## src/rtl/pipe_pkg.sv

```systemverilog
// Shared definitions for the pipeline hazard controller: forwarding-select
// encodings, FSM states, multi-cycle defaults and the register-match helper.
package pipe_pkg;

  localparam logic [1:0] FWD_RF  = 2'b00;
  localparam logic [1:0] FWD_EXE = 2'b01;
  localparam logic [1:0] FWD_MEM = 2'b10;

  localparam int MUL_CYCLES_DEF = 4;
  localparam int DIV_CYCLES_DEF = 32;
  localparam int CNT_W_DEF      = 6;

  typedef enum logic [0:0] {
    HZ_IDLE = 1'b0,
    HZ_BUSY = 1'b1
  } hz_state_e;

  // Register 0 is hardwired to zero, so a write to it never creates a dependency.
  function automatic logic reg_match(input logic we, input logic [4:0] wreg, input logic [4:0] r);
    return we && (wreg != 5'd0) && (wreg == r);
  endfunction

endpackage

```

## src/rtl/pipe_hazard_ctrl_if.sv

```systemverilog
// Hazard-control bundle between the pipeline datapath (master) and the
// hazard controller (slave).
interface pipe_hazard_ctrl_if;

  logic [4:0]  id_rs;
  logic [4:0]  id_rt;
  logic        id_rs_used;
  logic        id_rt_used;
  logic        id_is_muldiv;
  logic        id_is_div;
  logic        id_branch_taken;
  logic        exe_rf_we;
  logic [4:0]  exe_wreg;
  logic        exe_is_load;
  logic        mem_rf_we;
  logic [4:0]  mem_wreg;

  logic        pc_we;
  logic        fd_we;
  logic        fd_flush;
  logic        de_we;
  logic        de_bubble;
  logic        em_bubble;
  logic [1:0]  fwd_a_sel;
  logic [1:0]  fwd_b_sel;
  logic        muldiv_busy;
  logic [31:0] stall_cycles;

  modport master (
    output id_rs, id_rt, id_rs_used, id_rt_used, id_is_muldiv, id_is_div,
           id_branch_taken, exe_rf_we, exe_wreg, exe_is_load, mem_rf_we, mem_wreg,
    input  pc_we, fd_we, fd_flush, de_we, de_bubble, em_bubble,
           fwd_a_sel, fwd_b_sel, muldiv_busy, stall_cycles
  );

  modport slave (
    input  id_rs, id_rt, id_rs_used, id_rt_used, id_is_muldiv, id_is_div,
           id_branch_taken, exe_rf_we, exe_wreg, exe_is_load, mem_rf_we, mem_wreg,
    output pc_we, fd_we, fd_flush, de_we, de_bubble, em_bubble,
           fwd_a_sel, fwd_b_sel, muldiv_busy, stall_cycles
  );

endinterface

```

## src/rtl/pipe_fwd_unit.sv

```systemverilog
// Per-operand dependency check: forwarding select for one source register and
// a flag telling the controller the operand depends on the EXE instruction.
module pipe_fwd_unit
  import pipe_pkg::*;
(
  input  logic       i_reg_used,
  input  logic [4:0] i_reg,
  input  logic       i_exe_rf_we,
  input  logic [4:0] i_exe_wreg,
  input  logic       i_exe_is_load,
  input  logic       i_mem_rf_we,
  input  logic [4:0] i_mem_wreg,
  output logic       o_exe_hit,
  output logic [1:0] o_sel
);

  logic w_exe_match;
  logic w_mem_match;

  assign w_exe_match = i_reg_used && reg_match(i_exe_rf_we, i_exe_wreg, i_reg);
  assign w_mem_match = i_reg_used && reg_match(i_mem_rf_we, i_mem_wreg, i_reg);
  assign o_exe_hit   = w_exe_match;

  // Youngest producer wins; a load in EXE has no data yet, so it never feeds EXE/MEM Z.
  always_comb begin
    o_sel = FWD_RF;
    if (w_exe_match && !i_exe_is_load) begin
      o_sel = FWD_EXE;
    end else if (w_mem_match) begin
      o_sel = FWD_MEM;
    end else begin
      o_sel = FWD_RF;
    end
  end

endmodule

```

## src/rtl/pipe_hazard_ctrl.sv

```systemverilog
// Central hazard controller for the 5-stage pipeline: stage write enables,
// bubbles, branch flush, operand forwarding and multi-cycle MUL/DIV sequencing.
module pipe_hazard_ctrl
  import pipe_pkg::*;
#(
  parameter int MUL_CYCLES = MUL_CYCLES_DEF,
  parameter int DIV_CYCLES = DIV_CYCLES_DEF,
  parameter int CNT_W      = CNT_W_DEF
) (
  input  logic               clk,
  input  logic               rst,
  pipe_hazard_ctrl_if.slave  hz
);

  localparam logic [CNT_W-1:0] MUL_LOAD = CNT_W'(MUL_CYCLES - 1);
  localparam logic [CNT_W-1:0] DIV_LOAD = CNT_W'(DIV_CYCLES - 1);
  localparam logic [CNT_W-1:0] CNT_ONE  = {{(CNT_W-1){1'b0}}, 1'b1};
  localparam logic [CNT_W-1:0] CNT_ZERO = {CNT_W{1'b0}};

  hz_state_e        r_state;
  logic [CNT_W-1:0] r_cnt;
  logic [31:0]      r_stall_cycles;

  logic             w_rs_exe_hit;
  logic             w_rt_exe_hit;
  logic [1:0]       w_fwd_a;
  logic [1:0]       w_fwd_b;
  logic             w_busy;
  logic             w_load_use;
  logic             w_issue;
  logic [CNT_W-1:0] w_cnt_load;
  logic             w_pc_we;
  logic             w_fd_we;
  logic             w_de_we;
  logic             w_de_bubble;
  logic             w_em_bubble;
  logic             w_fd_flush;

  pipe_fwd_unit u_fwd_rs (
    .i_reg_used    (hz.id_rs_used),
    .i_reg         (hz.id_rs),
    .i_exe_rf_we   (hz.exe_rf_we),
    .i_exe_wreg    (hz.exe_wreg),
    .i_exe_is_load (hz.exe_is_load),
    .i_mem_rf_we   (hz.mem_rf_we),
    .i_mem_wreg    (hz.mem_wreg),
    .o_exe_hit     (w_rs_exe_hit),
    .o_sel         (w_fwd_a)
  );

  pipe_fwd_unit u_fwd_rt (
    .i_reg_used    (hz.id_rt_used),
    .i_reg         (hz.id_rt),
    .i_exe_rf_we   (hz.exe_rf_we),
    .i_exe_wreg    (hz.exe_wreg),
    .i_exe_is_load (hz.exe_is_load),
    .i_mem_rf_we   (hz.mem_rf_we),
    .i_mem_wreg    (hz.mem_wreg),
    .o_exe_hit     (w_rt_exe_hit),
    .o_sel         (w_fwd_b)
  );

  assign w_busy     = (r_state == HZ_BUSY);
  assign w_load_use = hz.exe_is_load && (w_rs_exe_hit || w_rt_exe_hit);
  assign w_cnt_load = hz.id_is_div ? DIV_LOAD : MUL_LOAD;
  // A MUL/DIV only counts as issued when it really enters EXE this cycle.
  assign w_issue    = w_de_we && !w_de_bubble && hz.id_is_muldiv;

  // Stage control, in priority order: reset, busy EXE, load-use, branch flush, normal flow.
  always_comb begin
    w_pc_we     = 1'b1;
    w_fd_we     = 1'b1;
    w_de_we     = 1'b1;
    w_de_bubble = 1'b0;
    w_em_bubble = 1'b0;
    w_fd_flush  = 1'b0;
    if (rst) begin
      w_pc_we     = 1'b0;
      w_fd_we     = 1'b0;
      w_de_we     = 1'b0;
      w_de_bubble = 1'b1;
      w_em_bubble = 1'b1;
    end else if (w_busy) begin
      w_pc_we     = 1'b0;
      w_fd_we     = 1'b0;
      w_de_we     = 1'b0;
      w_em_bubble = 1'b1;
    end else if (w_load_use) begin
      w_pc_we     = 1'b0;
      w_fd_we     = 1'b0;
      w_de_bubble = 1'b1;
    end else if (hz.id_branch_taken) begin
      w_fd_flush  = 1'b1;
    end else begin
      w_fd_flush  = 1'b0;
    end
  end

  // MUL/DIV occupancy FSM; a one-cycle op never leaves IDLE.
  always_ff @(posedge clk or posedge rst) begin
    if (rst) begin
      r_state <= HZ_IDLE;
      r_cnt   <= CNT_ZERO;
    end else begin
      case (r_state)
        HZ_IDLE: begin
          if (w_issue && (w_cnt_load != CNT_ZERO)) begin
            r_state <= HZ_BUSY;
            r_cnt   <= w_cnt_load;
          end else begin
            r_state <= HZ_IDLE;
            r_cnt   <= CNT_ZERO;
          end
        end
        HZ_BUSY: begin
          r_cnt <= r_cnt - CNT_ONE;
          if (r_cnt == CNT_ONE) begin
            r_state <= HZ_IDLE;
          end else begin
            r_state <= HZ_BUSY;
          end
        end
        default: begin
          r_state <= HZ_IDLE;
          r_cnt   <= CNT_ZERO;
        end
      endcase
    end
  end

  // Saturating count of cycles in which the PC was held.
  always_ff @(posedge clk or posedge rst) begin
    if (rst) begin
      r_stall_cycles <= 32'd0;
    end else if (!w_pc_we && (r_stall_cycles != 32'hFFFF_FFFF)) begin
      r_stall_cycles <= r_stall_cycles + 32'd1;
    end else begin
      r_stall_cycles <= r_stall_cycles;
    end
  end

  assign hz.pc_we        = w_pc_we;
  assign hz.fd_we        = w_fd_we;
  assign hz.de_we        = w_de_we;
  assign hz.de_bubble    = w_de_bubble;
  assign hz.em_bubble    = w_em_bubble;
  assign hz.fd_flush     = w_fd_flush;
  assign hz.fwd_a_sel    = rst ? FWD_RF : w_fwd_a;
  assign hz.fwd_b_sel    = rst ? FWD_RF : w_fwd_b;
  assign hz.muldiv_busy  = w_busy;
  assign hz.stall_cycles = r_stall_cycles;

endmodule

```

## src/flat_wrapper.sv

```systemverilog
// flat-port wrapper written by rule: the top's interface ports become plain ports
module pipe_hazard_ctrl_flat import pipe_pkg::*;
#(
  parameter int MUL_CYCLES = MUL_CYCLES_DEF,
  parameter int DIV_CYCLES = DIV_CYCLES_DEF,
  parameter int CNT_W      = CNT_W_DEF
)
  (clk, rst, hz_id_rs, hz_id_rt, hz_id_rs_used, hz_id_rt_used, hz_id_is_muldiv, hz_id_is_div, hz_id_branch_taken, hz_exe_rf_we, hz_exe_wreg, hz_exe_is_load, hz_mem_rf_we, hz_mem_wreg, hz_pc_we, hz_fd_we, hz_fd_flush, hz_de_we, hz_de_bubble, hz_em_bubble, hz_fwd_a_sel, hz_fwd_b_sel, hz_muldiv_busy, hz_stall_cycles);
  pipe_hazard_ctrl_if hz_i ();
  input  logic clk;
  input  logic rst;
  input wire logic [$bits(hz_i.id_rs)-1:0] hz_id_rs;
  input wire logic [$bits(hz_i.id_rt)-1:0] hz_id_rt;
  input wire logic [$bits(hz_i.id_rs_used)-1:0] hz_id_rs_used;
  input wire logic [$bits(hz_i.id_rt_used)-1:0] hz_id_rt_used;
  input wire logic [$bits(hz_i.id_is_muldiv)-1:0] hz_id_is_muldiv;
  input wire logic [$bits(hz_i.id_is_div)-1:0] hz_id_is_div;
  input wire logic [$bits(hz_i.id_branch_taken)-1:0] hz_id_branch_taken;
  input wire logic [$bits(hz_i.exe_rf_we)-1:0] hz_exe_rf_we;
  input wire logic [$bits(hz_i.exe_wreg)-1:0] hz_exe_wreg;
  input wire logic [$bits(hz_i.exe_is_load)-1:0] hz_exe_is_load;
  input wire logic [$bits(hz_i.mem_rf_we)-1:0] hz_mem_rf_we;
  input wire logic [$bits(hz_i.mem_wreg)-1:0] hz_mem_wreg;
  output wire logic [$bits(hz_i.pc_we)-1:0] hz_pc_we;
  output wire logic [$bits(hz_i.fd_we)-1:0] hz_fd_we;
  output wire logic [$bits(hz_i.fd_flush)-1:0] hz_fd_flush;
  output wire logic [$bits(hz_i.de_we)-1:0] hz_de_we;
  output wire logic [$bits(hz_i.de_bubble)-1:0] hz_de_bubble;
  output wire logic [$bits(hz_i.em_bubble)-1:0] hz_em_bubble;
  output wire logic [$bits(hz_i.fwd_a_sel)-1:0] hz_fwd_a_sel;
  output wire logic [$bits(hz_i.fwd_b_sel)-1:0] hz_fwd_b_sel;
  output wire logic [$bits(hz_i.muldiv_busy)-1:0] hz_muldiv_busy;
  output wire logic [$bits(hz_i.stall_cycles)-1:0] hz_stall_cycles;
  assign hz_i.id_rs = hz_id_rs;
  assign hz_i.id_rt = hz_id_rt;
  assign hz_i.id_rs_used = hz_id_rs_used;
  assign hz_i.id_rt_used = hz_id_rt_used;
  assign hz_i.id_is_muldiv = hz_id_is_muldiv;
  assign hz_i.id_is_div = hz_id_is_div;
  assign hz_i.id_branch_taken = hz_id_branch_taken;
  assign hz_i.exe_rf_we = hz_exe_rf_we;
  assign hz_i.exe_wreg = hz_exe_wreg;
  assign hz_i.exe_is_load = hz_exe_is_load;
  assign hz_i.mem_rf_we = hz_mem_rf_we;
  assign hz_i.mem_wreg = hz_mem_wreg;
  assign hz_pc_we = hz_i.pc_we;
  assign hz_fd_we = hz_i.fd_we;
  assign hz_fd_flush = hz_i.fd_flush;
  assign hz_de_we = hz_i.de_we;
  assign hz_de_bubble = hz_i.de_bubble;
  assign hz_em_bubble = hz_i.em_bubble;
  assign hz_fwd_a_sel = hz_i.fwd_a_sel;
  assign hz_fwd_b_sel = hz_i.fwd_b_sel;
  assign hz_muldiv_busy = hz_i.muldiv_busy;
  assign hz_stall_cycles = hz_i.stall_cycles;
  pipe_hazard_ctrl #(.MUL_CYCLES(MUL_CYCLES), .DIV_CYCLES(DIV_CYCLES), .CNT_W(CNT_W)) u_core (.clk(clk), .rst(rst), .hz(hz_i));
endmodule
```

## config.mk

```make
export PLATFORM = ihp-sg13g2
export DESIGN_NAME = pipe_hazard_ctrl_flat
export DESIGN_NICKNAME = d
export VERILOG_FILES = /design/src/rtl/pipe_pkg.sv /design/src/rtl/pipe_hazard_ctrl_if.sv /design/src/rtl/pipe_fwd_unit.sv /design/src/rtl/pipe_hazard_ctrl.sv /design/src/flat_wrapper.sv
export SDC_FILE = /design/constraint.sdc
export NUM_CORES = 1
export LEC_CHECK = 0
export ABC_CLOCK_PERIOD_IN_PS = 2000
export BUFFER_PORTS_ARGS = -buffer_cell sg13g2_buf_2
export CAP_MARGIN = 20
export CORE_MARGIN = 20
export CORE_UTILIZATION = 50
export CTS_CLUSTER_SIZE = 7
export DETAILED_ROUTE_END_ITERATION = 16
export PLACE_DENSITY = 0.84
export SYNTH_ARGS = -nofsm -noshare
export SYNTH_HDL_FRONTEND = slang
export SYNTH_SLANG_ARGS = --single-unit
export TNS_END_PERCENT = 30
```

## constraint.sdc

```tcl
create_clock -name clk -period 2 [get_ports clk]
set_input_delay 0.4 -clock clk [delete_from_list [all_inputs] [get_ports clk]]
set_output_delay 0.4 -clock clk [all_outputs]
set_load 0.02 [all_outputs]
```

## ihp-sg13g2_excerpts/config.mk

```make
# Some lines of ihp-sg13g2/config.mk
# A value set with ?= is a default, which the design's own settings replace.
export DONT_USE_CELLS += \
sg13g2_lgcp_1 \
sg13g2_sighold \
sg13g2_slgcp_1 \
sg13g2_dfrbp_2
export IO_PLACER_V ?= Metal2
export IO_PLACER_H ?= Metal3
export CORE_MARGIN ?= 17.5
export PLACE_DENSITY ?= 0.65
export MIN_ROUTING_LAYER    ?= Metal2
export MAX_ROUTING_LAYER    ?= Metal5
```

## ihp-sg13g2_excerpts/tech.lef

```lef
# Some lines of ihp-sg13g2/lef/sg13g2_tech.lef
LAYER Metal2
  TYPE ROUTING ;
  DIRECTION VERTICAL ;
  PITCH 0.48 ;
  WIDTH 0.20 ;
END Metal2
LAYER Metal3
  TYPE ROUTING ;
  DIRECTION HORIZONTAL ;
  PITCH 0.42 ;
  WIDTH 0.20 ;
END Metal3
LAYER Metal4
  TYPE ROUTING ;
  DIRECTION VERTICAL ;
  PITCH 0.48 ;
  WIDTH 0.20 ;
END Metal4
LAYER Metal5
  TYPE ROUTING ;
  DIRECTION HORIZONTAL ;
  PITCH 0.42 ;
  WIDTH 0.20 ;
END Metal5
# Some lines of ihp-sg13g2/lef/sg13g2_stdcell.lef
SITE CoreSite
  CLASS CORE ;
  SIZE 0.48 BY 3.78 ;
END CoreSite
```

## ihp-sg13g2_excerpts/setRC.tcl

```tcl
# Some lines of ihp-sg13g2/setRC.tcl
# kohm/um and pF/um, for estimates until the routed wires are extracted.
set_layer_rc -layer Metal2 -resistance 2.53519E-03 -capacitance 1.69121E-04
set_layer_rc -layer Metal3 -resistance 1.54329E-03 -capacitance 1.82832E-04
set_layer_rc -layer Metal4 -resistance 6.31424E-04 -capacitance 1.66454E-04
set_layer_rc -layer Metal5 -resistance 6.84051E-04 -capacitance 8.57431E-05
set_wire_rc -signal -resistance 2.07259E-03 -capacitance 1.73072E-04
set_wire_rc -clock -resistance 2.48603E-03 -capacitance 1.44812E-04
```

## ihp-sg13g2_excerpts/cells.lib

```liberty
/* Excerpt of the cell library that the flow read, with its values unchanged. It holds, for a
   selection of cell families, the type with the most total area after synthesis of run 1. It also
   covers part of the worst setup path after layout of run 1. Some of that path's arcs have their
   delay table, with only the index points near the path's slews and loads. Where several tables fit
   an arc's edges, the slowest sets its delay; tables that set no delay on this path are left out.
   Further tables are examples, with their first few index points only. Other cells, attributes and
   tables are omitted. */
/* ihp-sg13g2/lib/sg13g2_stdcell_typ_1p20V_25C.lib */
library (sg13g2_stdcell_typ_1p20V_25C) {
  delay_model : table_lookup;
  capacitive_load_unit (1,pf);
  leakage_power_unit : "1pW";
  time_unit : "1ns";
  voltage_unit : "1V";
  nom_temperature : 25;
  nom_voltage : 1.2;
  operating_conditions (sg13g2_stdcell_typ_1p20V_25C) {
    process : 1;
    temperature : 25;
    voltage : 1.2;
  }
  lu_table_template (TIMING_DELAY_7x7ds1) {
    variable_1 : input_net_transition;
    variable_2 : total_output_net_capacitance;
  }
  power_lut_template (passive_POWER_7x1ds1) {
    variable_1 : input_transition_time;
  }
  cell (sg13g2_a22oi_1) {
    area : 10.8486;
    pin (Y) {
      direction : "output";
      function : "!((A1*A2)+(B1*B2))";
      timing () {
        related_pin : "A1";
        timing_sense : negative_unate;
        timing_type : combinational;
        when : "(A2 * B1)";
        cell_fall (TIMING_DELAY_7x7ds1) {
          index_1 ("0.0966, 0.174");
          index_2 ("0.001, 0.0234");
          values ( \
            "0.0760862, 0.181709", \
            "0.0964667, 0.219119" \
          );
        }
      }
    }
    pin (A1) {
      direction : "input";
      capacitance : 0.00310361;
    }
    pin (A2) {
      direction : "input";
      capacitance : 0.00309569;
    }
    pin (B1) {
      direction : "input";
      capacitance : 0.00303787;
    }
    pin (B2) {
      direction : "input";
      capacitance : 0.00301539;
    }
  }
  cell (sg13g2_and2_1) {
    area : 9.072;
    pin (X) {
      direction : "output";
      function : "(A*B)";
      timing () {
        related_pin : "B";
        timing_sense : positive_unate;
        timing_type : combinational;
        cell_fall (TIMING_DELAY_7x7ds1) {
          index_1 ("0.0186, 0.0966");
          index_2 ("0.001, 0.0234");
          values ( \
            "0.0614448, 0.117965", \
            "0.0973659, 0.155017" \
          );
        }
      }
    }
    pin (A) {
      direction : "input";
      capacitance : 0.00254256;
    }
    pin (B) {
      direction : "input";
      capacitance : 0.00253612;
    }
  }
  cell (sg13g2_buf_2) {
    area : 9.072;
    pin (X) {
      direction : "output";
      function : "A";
      timing () {
        related_pin : "A";
        timing_sense : positive_unate;
        timing_type : combinational;
        cell_fall (TIMING_DELAY_7x7ds1) {
          index_1 ("0.0186, 0.0966, 0.174");
          index_2 ("0.001, 0.0468");
          values ( \
            "0.0610477, 0.122568", \
            "0.0973287, 0.160149", \
            "0.121182, 0.185907" \
          );
        }
      }
    }
    pin (A) {
      direction : "input";
      capacitance : 0.00261926;
    }
  }
  cell (sg13g2_dfrbpq_1) {
    area : 48.9888;
    cell_leakage_power : 510.516;
    pin (Q) {
      direction : "output";
      function : "IQ";
    }
    pin (CLK) {
      direction : "input";
      capacitance : 0.00276968;
      internal_power () {
        rise_power (passive_POWER_7x1ds1) {
          index_1 ("0.0186, 0.0966, 0.174");
          values ( \
            "0.0110468, 0.0106605, 0.0106869" \
          );
        }
      }
    }
    pin (D) {
      direction : "input";
      capacitance : 0.00141962;
    }
    pin (RESET_B) {
      direction : "input";
      capacitance : 0.00508666;
    }
    ff (IQ,IQN) {
      clear : "RESET_B'";
      clocked_on : "CLK";
      next_state : "D";
    }
  }
  cell (sg13g2_inv_1) {
    area : 5.4432;
    pin (Y) {
      direction : "output";
      function : "!(A)";
      timing () {
        related_pin : "A";
        timing_sense : negative_unate;
        timing_type : combinational;
        cell_fall (TIMING_DELAY_7x7ds1) {
          index_1 ("0.0186, 0.0966, 0.174");
          index_2 ("0.001, 0.0234");
          values ( \
            "0.0198838, 0.0721482", \
            "0.0396842, 0.11785", \
            "0.0504068, 0.151895" \
          );
        }
      }
    }
    pin (A) {
      direction : "input";
      capacitance : 0.00286745;
    }
  }
  cell (sg13g2_nand3_1) {
    area : 9.072;
    cell_leakage_power : 87.1848;
    pin (Y) {
      direction : "output";
      function : "!(A*B*C)";
    }
    pin (A) {
      direction : "input";
      capacitance : 0.00287977;
    }
    pin (B) {
      direction : "input";
      capacitance : 0.00300949;
    }
    pin (C) {
      direction : "input";
      capacitance : 0.00297917;
    }
  }
  cell (sg13g2_o21ai_1) {
    area : 9.072;
    pin (Y) {
      direction : "output";
      function : "!((A1+A2)*B1)";
      timing () {
        related_pin : "A1";
        timing_sense : negative_unate;
        timing_type : combinational;
        cell_rise (TIMING_DELAY_7x7ds1) {
          index_1 ("0.0186, 0.0966");
          index_2 ("0.001, 0.0234");
          values ( \
            "0.0668415, 0.223627", \
            "0.0953483, 0.256032" \
          );
        }
      }
    }
    pin (A1) {
      direction : "input";
      capacitance : 0.00337155;
    }
    pin (A2) {
      direction : "input";
      capacitance : 0.0033406;
    }
    pin (B1) {
      direction : "input";
      capacitance : 0.00320963;
    }
  }
  cell (sg13g2_xnor2_1) {
    area : 14.5152;
    cell_leakage_power : 194.767;
    pin (Y) {
      direction : "output";
      function : "!(A^B)";
    }
    pin (A) {
      direction : "input";
      capacitance : 0.00562179;
    }
    pin (B) {
      direction : "input";
      capacitance : 0.00508831;
    }
  }
  cell (sg13g2_xor2_1) {
    area : 14.5152;
    pin (X) {
      direction : "output";
      function : "(A^B)";
      timing () {
        related_pin : "A";
        timing_sense : positive_unate;
        timing_type : combinational;
        when : "!B";
        cell_fall (TIMING_DELAY_7x7ds1) {
          index_1 ("0.0186, 0.0966");
          index_2 ("0.001, 0.0234");
          values ( \
            "0.0876569, 0.14919", \
            "0.116582, 0.179129" \
          );
        }
      }
    }
    pin (A) {
      direction : "input";
      capacitance : 0.00574527;
    }
    pin (B) {
      direction : "input";
      capacitance : 0.00513561;
    }
  }
}
```

# Yosys cells after proc, flatten, opt, wreduce, memory -nomap -nowiden
# Cells that the tools add are included.
[classes] n_eq_ne=6 shift=0 n_mux=26 add_sub_neg=2 n_div=0 magnitude_cmp=0 multipliers=0 n_reduce_logical=24 bitwise_logic=1
[op_table] op="$add A32 B1 Y32 const B" n=1
[op_table] op="$ne A32 B32 Y1 const B" n=1
[op_table] op="$eq A5 B5 Y1" n=4
[op_table] op="$logic_and A1 B1 Y1" n=17
[op_table] op="$mux W1" n=16
[op_table] op="$mux W2" n=6
[op_table] op="$pmux W6 S2" n=1
[op_table] op="$reduce_bool A5 Y1" n=2
[op_table] op="$eq A6 B1 Y1 const B" n=1
[op_table] op="$mux W6" n=1
[op_table] op="$reduce_bool A6 Y1" n=1
[op_table] op="$sub A6 B1 Y6 const B" n=1
[op_table] op="$mux W5" n=1
[op_table] op="$logic_not A1 Y1" n=3
[op_table] op="$pmux W1 S2" n=1
[op_table] op="$logic_or A1 B1 Y1" n=1
[op_table] op="$not A1 Y1" n=1
[word_totals] mem_bits_ro=0 latch_bits=0 mem_count=0 inputBits=30 ram_bits=0 reg_bits=39 out_inout_bits=43

# Depth between registers and ports, before layout
# Gate-level depths: netlist of run 1.
[depth] word_depth=15 mapped_depth=7

# By module
# Synthesis of run 1 repeated with hierarchy kept, for this count alone.
[hier_totals] hier_cells=238 area_unflattened_um2=4033.3
[modules_own_cells] module="pipe_hazard_ctrl" n_inst=1 cells_each=188 area_each_um2=3456.4
[modules_own_cells] module="pipe_fwd_unit" n_inst=2 cells_each=25 area_each_um2=288.5

# Least setup slack after synthesis of run 1
# No wires, ideal clock.
[synth_path] path_kind="input to output" start="in rst" end="out hz_fwd_a_sel[1]" arrival_ps=1542 path_stages=4 path_buffers=0 setup_slack_ps=58 cell_sequence="inv_1 and3_1 nand4_1 a21oi_1"
[synth_via] elab_chain_cells=1
[synth_lines] item="start: declaration" line_no="flat_wrapper.sv:11" source="input logic rst;"
[synth_lines] item="$mux W2" line_no="pipe_hazard_ctrl.sv:148" source="assign hz.fwd_a_sel = rst ? FWD_RF : w_fwd_a;"
[synth_lines] item="end: declaration" line_no="flat_wrapper.sv:30" source="output wire logic [$bits(hz_i.fwd_a_sel)-1:0] hz_fwd_a_sel;"
# Every way passes these cells.

# Final worst setup path of run 1
[layout_path] start="in hz_exe_wreg[1]" end="out hz_fd_flush"
[layout_via] elab_chain_cells=9
[layout_lines] item="start: declaration" line_no="flat_wrapper.sv:20" source="input wire logic [$bits(hz_i.exe_wreg)-1:0] hz_exe_wreg;"
[layout_lines] item="$reduce_bool A5 Y1" line_no="pipe_pkg.sv:20" source="return we && (wreg != 5'd0) && (wreg == r);"
[layout_lines] item="$logic_and A1 B1 Y1 (2 in a row)" line_no="pipe_pkg.sv:20"
[layout_lines] item="$logic_and A1 B1 Y1" line_no="pipe_fwd_unit.sv:20" source="assign w_exe_match = i_reg_used && reg_match(i_exe_rf_we, i_exe_wreg, i_reg);"
[layout_lines] item="$logic_or A1 B1 Y1 *" line_no="pipe_hazard_ctrl.sv:64" source="assign w_load_use = hz.exe_is_load && (w_rs_exe_hit || w_rt_exe_hit);"
[layout_lines] item="$logic_and A1 B1 Y1 *" line_no="pipe_hazard_ctrl.sv:64"
[layout_lines] item="$mux W1 *" line_no="pipe_hazard_ctrl.sv:88" source="end else if (w_load_use) begin"
[layout_lines] item="$mux W1 *" line_no="pipe_hazard_ctrl.sv:83" source="end else if (w_busy) begin"
[layout_lines] item="$mux W1 *" line_no="pipe_hazard_ctrl.sv:77" source="if (rst) begin"
[layout_lines] item="end: declaration" line_no="flat_wrapper.sv:26" source="output wire logic [$bits(hz_i.fd_flush)-1:0] hz_fd_flush;"
# Mark *: on every way between the ends. The rest lies on a longest branch, timed or not.

# The excerpt's cells in the synthesized netlist of run 1
[synth_cells_by_type] cell_type="dfrbpq_1" n=39 total_area_um2=1910.6
[synth_cells_by_type] cell_type="xnor2_1" n=36 total_area_um2=522.5
[synth_cells_by_type] cell_type="xor2_1" n=18 total_area_um2=261.3
[synth_cells_by_type] cell_type="nand3_1" n=16 total_area_um2=145.2
[synth_cells_by_type] cell_type="and2_1" n=8 total_area_um2=72.6
[synth_cells_by_type] cell_type="o21ai_1" n=7 total_area_um2=63.5
[synth_cells_by_type] cell_type="inv_1" n=10 total_area_um2=54.4
[synth_cells_by_type] cell_type="buf_2" n=2 total_area_um2=18.1
[synth_cells_by_type] cell_type="a22oi_1" n=1 total_area_um2=10.8
[synth_cells_by_type] cell_type="types not in the excerpt (23)" n=80 total_area_um2=885.4
[synth_cells_by_type] cell_type="total" n=217 total_area_um2=3944.5

# Worst setup path after layout of run 1, arc by arc
# Extracted parasitics: loads include the wires, and delays are computed at the effective capacitance, not at the whole load.
[layout_launch] path_kind="input to output" input_arrival_ns=0.4000
[layout_arcs] cell_type="buf_2" arc="A->X" edge_in_out="fall->fall" input_wire_delay_ns=0.0000 input_slew_ns=0.0001 load_cap_pF=0.0199 arc_delay_ns=0.0777
[layout_arcs] cell_type="xor2_1" arc="A->X" edge_in_out="fall->fall" input_wire_delay_ns=0.0001 input_slew_ns=0.0418 load_cap_pF=0.0064 arc_delay_ns=0.1113
[layout_arcs] cell_type="nor4_2" arc="A->Y" edge_in_out="fall->rise" input_wire_delay_ns=0.0000 input_slew_ns=0.0586 load_cap_pF=0.0139 arc_delay_ns=0.2016
[layout_arcs] cell_type="a22oi_1" arc="A1->Y" edge_in_out="rise->fall" input_wire_delay_ns=0.0002 input_slew_ns=0.1734 load_cap_pF=0.0049 arc_delay_ns=0.1175
[layout_arcs] cell_type="o21ai_1" arc="A1->Y" edge_in_out="fall->rise" input_wire_delay_ns=0.0000 input_slew_ns=0.0793 load_cap_pF=0.0130 arc_delay_ns=0.1742
[layout_arcs] cell_type="inv_1" arc="A->Y" edge_in_out="rise->fall" input_wire_delay_ns=0.0002 input_slew_ns=0.1590 load_cap_pF=0.0128 arc_delay_ns=0.0994
[layout_arcs] cell_type="and2_1" arc="B->X" edge_in_out="fall->fall" input_wire_delay_ns=0.0001 input_slew_ns=0.0732 load_cap_pF=0.0031 arc_delay_ns=0.0920
[layout_arcs] cell_type="buf_2" arc="A->X" edge_in_out="fall->fall" input_wire_delay_ns=0.0000 input_slew_ns=0.0224 load_cap_pF=0.0238 arc_delay_ns=0.0932
[layout_path_end] arrival_ns=1.3678 required_ns=1.6000 setup_slack_ns=0.2322

==> results of run 1 <==
==> sequential cells by signal (all words and copies together), names as in the netlist <==
signal                  flops
u_core.r_cnt                6
u_core.hz.muldiv_busy       1
u_core.hz.stall_cycles     32
==> synth_stat cells, types with 2 or more instances <==
cell	instances	area, sq um
and3_1	10	127.0
xor2_1	18	261.3
a21o_1	3	38.10
dfrbpq_1	39	1911
xnor2_1	36	522.5
o21ai_1	7	63.50
nor4_1	4	43.55
a21oi_1	4	36.29
and2_1	8	72.58
buf_1	2	14.52
nand2_1	13	94.35
nand2b_1	4	36.29
buf_2	2	18.14
nand4_1	8	87.09
nor2_1	8	58.06
inv_1	10	54.43
nor3_1	2	18.14
nor2b_1	2	18.14
nor4_2	3	65.32
and4_1	7	101.6
nand3_1	16	145.2
==> through the flow <==
step	hold slack, ns	utilization	power (uW)
3_5_place_dp	0.2846	0.6294	1803
2_1_floorplan	0.2963	-	1624
5_1_grt	0.3065	0.6480	2211
3_3_place_gp	0.2810	0.6294	1783
4_1_cts	0.2953	0.6480	2137
6_report	0.2924	0.6480	2119
==> cells by family (layout without fill, tap and decap cells) <==
family	count (synthesis)	after routing	synth area share
buffers and inverters	15	103	0.02806
muxes	1	1	0.004600
and+or+nand+nor	92	92	0.2429
xor gates and xnor gates	54	54	0.1987
AOI/OAI and AO/OA	16	16	0.04139
DFF	39	39	0.4844
==> final timing paths <==
check	slack, ns	to	cells after the start	from
min	0.29	u_core.hz.stall_cycles[17]	1	u_core.hz.stall_cycles[17]
max in group asynchronous	0.87	u_core.hz.stall_cycles[3]	5	rst
min reg2reg	0.29	u_core.hz.stall_cycles[17]	1	u_core.hz.stall_cycles[17]
min in group asynchronous	0.65	u_core.r_cnt[2]	3	rst
max	0.23	hz_fd_flush	8	hz_exe_wreg[1]
max reg2reg	0.53	u_core.hz.stall_cycles[21]	6	u_core.hz.stall_cycles[0]
==> per-layer routing <==
layer   track usage  up-vias
Metal2       0.1791      782
Metal4            0        0
Metal1            -      957
Metal5            0        -
Metal3      0.09912       12
==> worst max-delay path, cell delays in order <==
cell and delay (ns):
buf_2 0.08, xor2_1 0.11, nor4_2 0.20, a22oi_1 0.12, o21ai_1 0.17, inv_1 0.10, and2_1 0.09, buf_2 0.09
==> final cells by class <==
class | instances | area [sq um] | area share
Multi-Input combinational cell | 163 | 1923 | 0.4041
Clock inverter | 1 | 5.443 | 0.001144
Clock buffer | 9 | 130.6 | 0.02745
Sequential cell | 39 | 1911 | 0.4014
Timing Repair Buffer | 83 | 734.8 | 0.1544
Inverter | 10 | 54.43 | 0.01144
==> where the power goes <==
group	total [uW]	internal (uW)	switching (uW)
Sequential	1320	1240	84.8
Clock	331	166	165
Combinational	468	210	258
Total	2120	1610	507
==> cells in the final DEF (no fill, tap or decap) <==
| cell | netlist | final |
|---|---|---|
| nor4_1 | 4 | 4 |
| inv_1 | 10 | 11 |
| and3_1 | 10 | 10 |
| nor2_2 | 1 | 1 |
| nand2b_1 | 4 | 4 |
| a221oi_1 | 1 | 1 |
| nand2_2 | 1 | 1 |
| nand3_1 | 16 | 16 |
| nor3_1 | 2 | 2 |
| o21ai_1 | 7 | 7 |
| nor2b_1 | 2 | 2 |
| buf_1 | 2 | 10 |
| nor2_1 | 8 | 8 |
| mux2_1 | 1 | 1 |
| and4_2 | 1 | 1 |
| buf_4 | 0 | 9 |
| or2_1 | 1 | 1 |
| a21oi_1 | 4 | 4 |
| nor4_2 | 3 | 3 |
| dfrbpq_1 | 39 | 39 |
| and4_1 | 7 | 7 |
| buf_2 | 2 | 73 |
| a21o_1 | 3 | 3 |
| or4_1 | 1 | 1 |
| xnor2_1 | 36 | 36 |
| or3_1 | 1 | 1 |
| nor3_2 | 1 | 1 |
| and2_1 | 8 | 8 |
| nand2_1 | 13 | 13 |
| xor2_1 | 18 | 18 |
| a22oi_1 | 1 | 1 |
| nand4_1 | 8 | 8 |
==> results.md, run 1 <==
- Outcome: finished clean
- Syn nets: 247
- VDD IR-drop max: 6990 uV
- Metal2 WL: 4683 um
- Well Taps: 0
- Setup TNS: 0 ns
- # fillers: around 370
- Count of cell types in the netlist: 32
- Final setup viols: 0
- Max frequency: around 570 MHz
- Top FF cell, synth: dfrbpq_1
- TritonRoute pass-1 iters: 4
- Final Net Count: 336
- Diodes inserted: 0
- Clock Path Buffers: 2
- Post-synthesis sequential area ratio: 0.4844
- WL Metal3: slightly above 3000 um
- Fraction of layout instances using a drive strength above 1: 0.2918
- Placement Rows: 22
- Worst Path Arrival: 1.37 ns
- Largest net degree at the start of global routing: 9
- Initial Util: 0.5371
- Top routing layer used: Metal4
- Cell Area, Synth: 3945 sq um
- Gate Count Post-Synth: 217
- Worst rel slew slack: 0.8830
- Critical path class: input port to primary output
- Seq cells post-synth: 39
- Root Driver: buf_4
- CTS buffer count: 9
- Min cycle time layout: 1.768 ns
- LEAKAGE: 0.1893 uW
- Non-filler cells, final: between 300 and 400
- Post_cts resized: 0
- First-pass GRT wire length: about 12,000 um
- Gr ovfl total: 0
- Clock-pin transition on the worst setup and hold timing paths: about 0.04 ns
- Setup crit start kind: input port
- GRT Overall Usage: 0.06713
- Post-detailed-routing wire length: 7836 um
- Core area: 7345 sq um
- Initial antenna violation count: 0
- Post-CTS setup buffers: 0
- Slew @ Worst Pin: a little under 0.3 ns
- DR iter-0 viols: 56
- Max H-tree Level: 3
- Worst Skew: 0.005981 ns
- Slew Limit Fails: 0
- Cell area after layout: 4759 sq um
- Max-fanout violation count: 0
- WP data required: around 1.6 ns
- YS warnings: 1
- Clk Latency, worst-skew pair: 0.22 ns
- Crit Path Max Fanout: 3
- Hold buffers post-CTS: 0
- CTS tree: done
- Die H: 128.8 um
- Vias: 1,751
- Pre-CTS setup slack: 0.1401 ns
- Final Hold Fails: 0
- GPL Wtd Cong: approximately 0.51
- Metal4 Wirelength: 41 um
- Max-Cap Viols: 0
- Power per Cell Area: 445.3 nW/um^2
- Post-DRT Antenna Nets: 0
- Post-DP Area: 4623 sq um
- DR WL/cell: 25.69 um
- Placed Cells: 295
- Vias/cell: between 5 and 6
- Setup WS post-layout: 0.2322 ns
- Hpwl dp: 6546 um
- Post-Syn Area per Cell: 18.18 sq um
- Die area: around 17,000 sq um
- CTS sink cnt: 39
- Area Overhead vs Synth: 20.65%
- # IOs: 73
- Vias in the first global route: 1,854
- PortBufs: just over 70
- Final Cycle Share: 0.8839
- # DRC: 0
- Die width: 128.8 um
- RSZ-0062 raised after global routing: false
- Crit. End Element: primary output
- Hold Path Class: register to register
No activity file was read; power rests on OpenSTA's default activity.
==> inputs of run 2 (changes only) <==
Settings changed: PLACE_DENSITY 0.84 to not set, PLACE_DENSITY_LB_ADDON set to 0.08.
==> run 2 against run 1 <==
Against the previous run:
- cell count up 0.33%
- critical path depth unchanged
- sequential share of layout area about the same
- hold slack improved by 0.0014 ns
- fmax increased by 2.0%
- power down 0.62%
- clock power fell by 1%
- non-clock buffer count grew 1
- via count is 0.91% lower
- critical path type unchanged
- critical endpoint unchanged
- highest routed layer unchanged
==> results.md, run 2 (synthesis gave the netlist of run 1 again) <==
- WP data required: between 1.5 and 2 ns
- VDD IR-drop max: 3576 uV
- Vias: roughly 1,700
- GRT Overall Usage: 0.06507
- Core area: 7345 sq um
- Hold Path Class: register to register
- TritonRoute pass-1 iters: 4
- Commonest non-fill, non-tap cells in the layout: 72 x buf_2, 39 x dfrbpq_1, 36 x xnor2_1
- Clock-pin transition on the worst setup and hold timing paths: about 0.04 ns
- Clk Latency, worst-skew pair: 0.22 ns
- Root Driver: buf_4
- Crit Path Max Fanout: 3
- PortBufs: 72
- Commonest non-fill, non-tap cell in the layout: buf_2
- Final Cycle Share: 0.8665
- Initial antenna violation count: 0
- FF+latch area: 1911 sq um
- Largest register FFs: 32
- Max-fanout violation count: 0
- Final Net Count: 337
- Slew @ Worst Pin: 0.2725 ns
- Die H: 128.8 um
- Power per Cell Area: 442.0 nW/um^2
- Final Hold Fails: 0
- Worst Skew: 0.005328 ns
- Post_cts resized: 0
- Fraction of layout instances using a drive strength above 1: 0.2876
- Crit. End Element: primary output
- Worst Path Arrival: 1.33 ns
- Post-DRT Antenna Nets: 0
- Cell area after layout: 4765 sq um
- CTS buffer count: 9
- Die area: about 17,000 sq um
- CTS tree: done
- Min cycle time layout: approximately 1.7 ns
- GPL Wtd Cong: 0.5167
- Post-detailed-routing wire length: 7485 um
- Slew Limit Fails: 0
- # IOs: 73
- Initial Util: 0.5371
- Die width: 128.8 um
- Setup TNS: 0 ns
- Max-Cap Viols: 0
- Outcome: finished clean
- Diodes inserted: 0
- Critical path class: input port to primary output
- Hpwl dp: 6306 um
- CTS sink cnt: 39
- Max frequency: 577.0 MHz
- Vias/cell: 5.670
- DR iter-0 viols: 75
- Vias in the first global route: around 1,800
- Tot Pwr: 2106 uW
- Area Overhead vs Synth: 20.79%
- Max H-tree Level: 3
- Final setup viols: 0
- LEAKAGE: ~0.19 uW
- Largest net degree at the start of global routing: 9
- # fillers: 367
- Gr ovfl total: 0
- Clock Path Buffers: 2
- Well Taps: 0
- RSZ-0062 raised after global routing: false
- Worst rel slew slack: 0.8913
- Post-DP Area: 4629 sq um
- Post-CTS setup buffers: 0
- First-pass GRT wire length: about 12,000 um
- Multi-input gate area: 1923 sq um
- Setup crit start kind: input port
- DR WL/cell: 24.46 um
- Placement Rows: 22
- # DRC: 0
- Hold buffers post-CTS: 0
## run 2: through the flow
step / utilization / instances / hold WS [ns] / worst slack, ns
2_1_floorplan: - / 217 / 0.2963 / 0.05810
3_5_place_dp: 0.6302 / 296 / 0.2834 / 0.1878
5_1_grt: 0.6487 / 306 / 0.3082 / 0.1409
3_3_place_gp: 0.6302 / 296 / 0.2791 / 0.2556
6_report: 0.6487 / 306 / 0.2938 / 0.2670
4_1_cts: 0.6487 / 306 / 0.2948 / 0.2512
## run 2: area by class of cell
cell class,count,share of cell area
Multi-Input combinational cell,163,0.4037
Sequential cell,39,0.4010
Timing Repair Buffer,84,0.1554
Clock buffer,9,0.02742
Inverter,10,0.01142
Clock inverter,1,0.001142
## run 2: routing by layer
| metal | GRT usage | share of wire | up-vias | routed length, um |
|---|---|---|---|---|
| Metal5 | 0 | 0 | - | 0 |
| Metal2 | 0.1765 | 0.59 | 759 | 4433 |
| Metal3 | 0.09231 | 0.39 | 17 | 2911 |
| Metal1 | - | - | 959 | - |
| Metal4 | 0.002012 | 0.019 | 0 | 140 |
## run 2: worst paths after layout
path                                            startpoint                    endpoint  slack [ns]  cells past startpoint
worst max-delay path                        hz_exe_wreg[1]                 hz_fd_flush        0.27                      8
worst min-delay path            u_core.hz.stall_cycles[28]  u_core.hz.stall_cycles[28]        0.29                      1
worst max register to register   u_core.hz.stall_cycles[1]   u_core.hz.stall_cycles[1]        0.49                      8
worst min register to register  u_core.hz.stall_cycles[28]  u_core.hz.stall_cycles[28]        0.29                      1
max in group asynchronous                              rst   u_core.hz.stall_cycles[0]        1.01                      4
min in group asynchronous                              rst             u_core.r_cnt[4]        0.50                      2
## run 2: worst max-delay path, cell delays in order
cell,delay [ns]
buf_2,0.07
xor2_1,0.11
nor4_2,0.20
a22oi_1,0.12
o21ai_1,0.16
inv_1,0.08
and2_1,0.09
buf_2,0.09
## run 2: power breakdown
part / internal (uW) / switching (uW)
combinational: 211 / 249
sequential: 1240 / 83.0
clock: 166 / 161
total: 1610 / 493
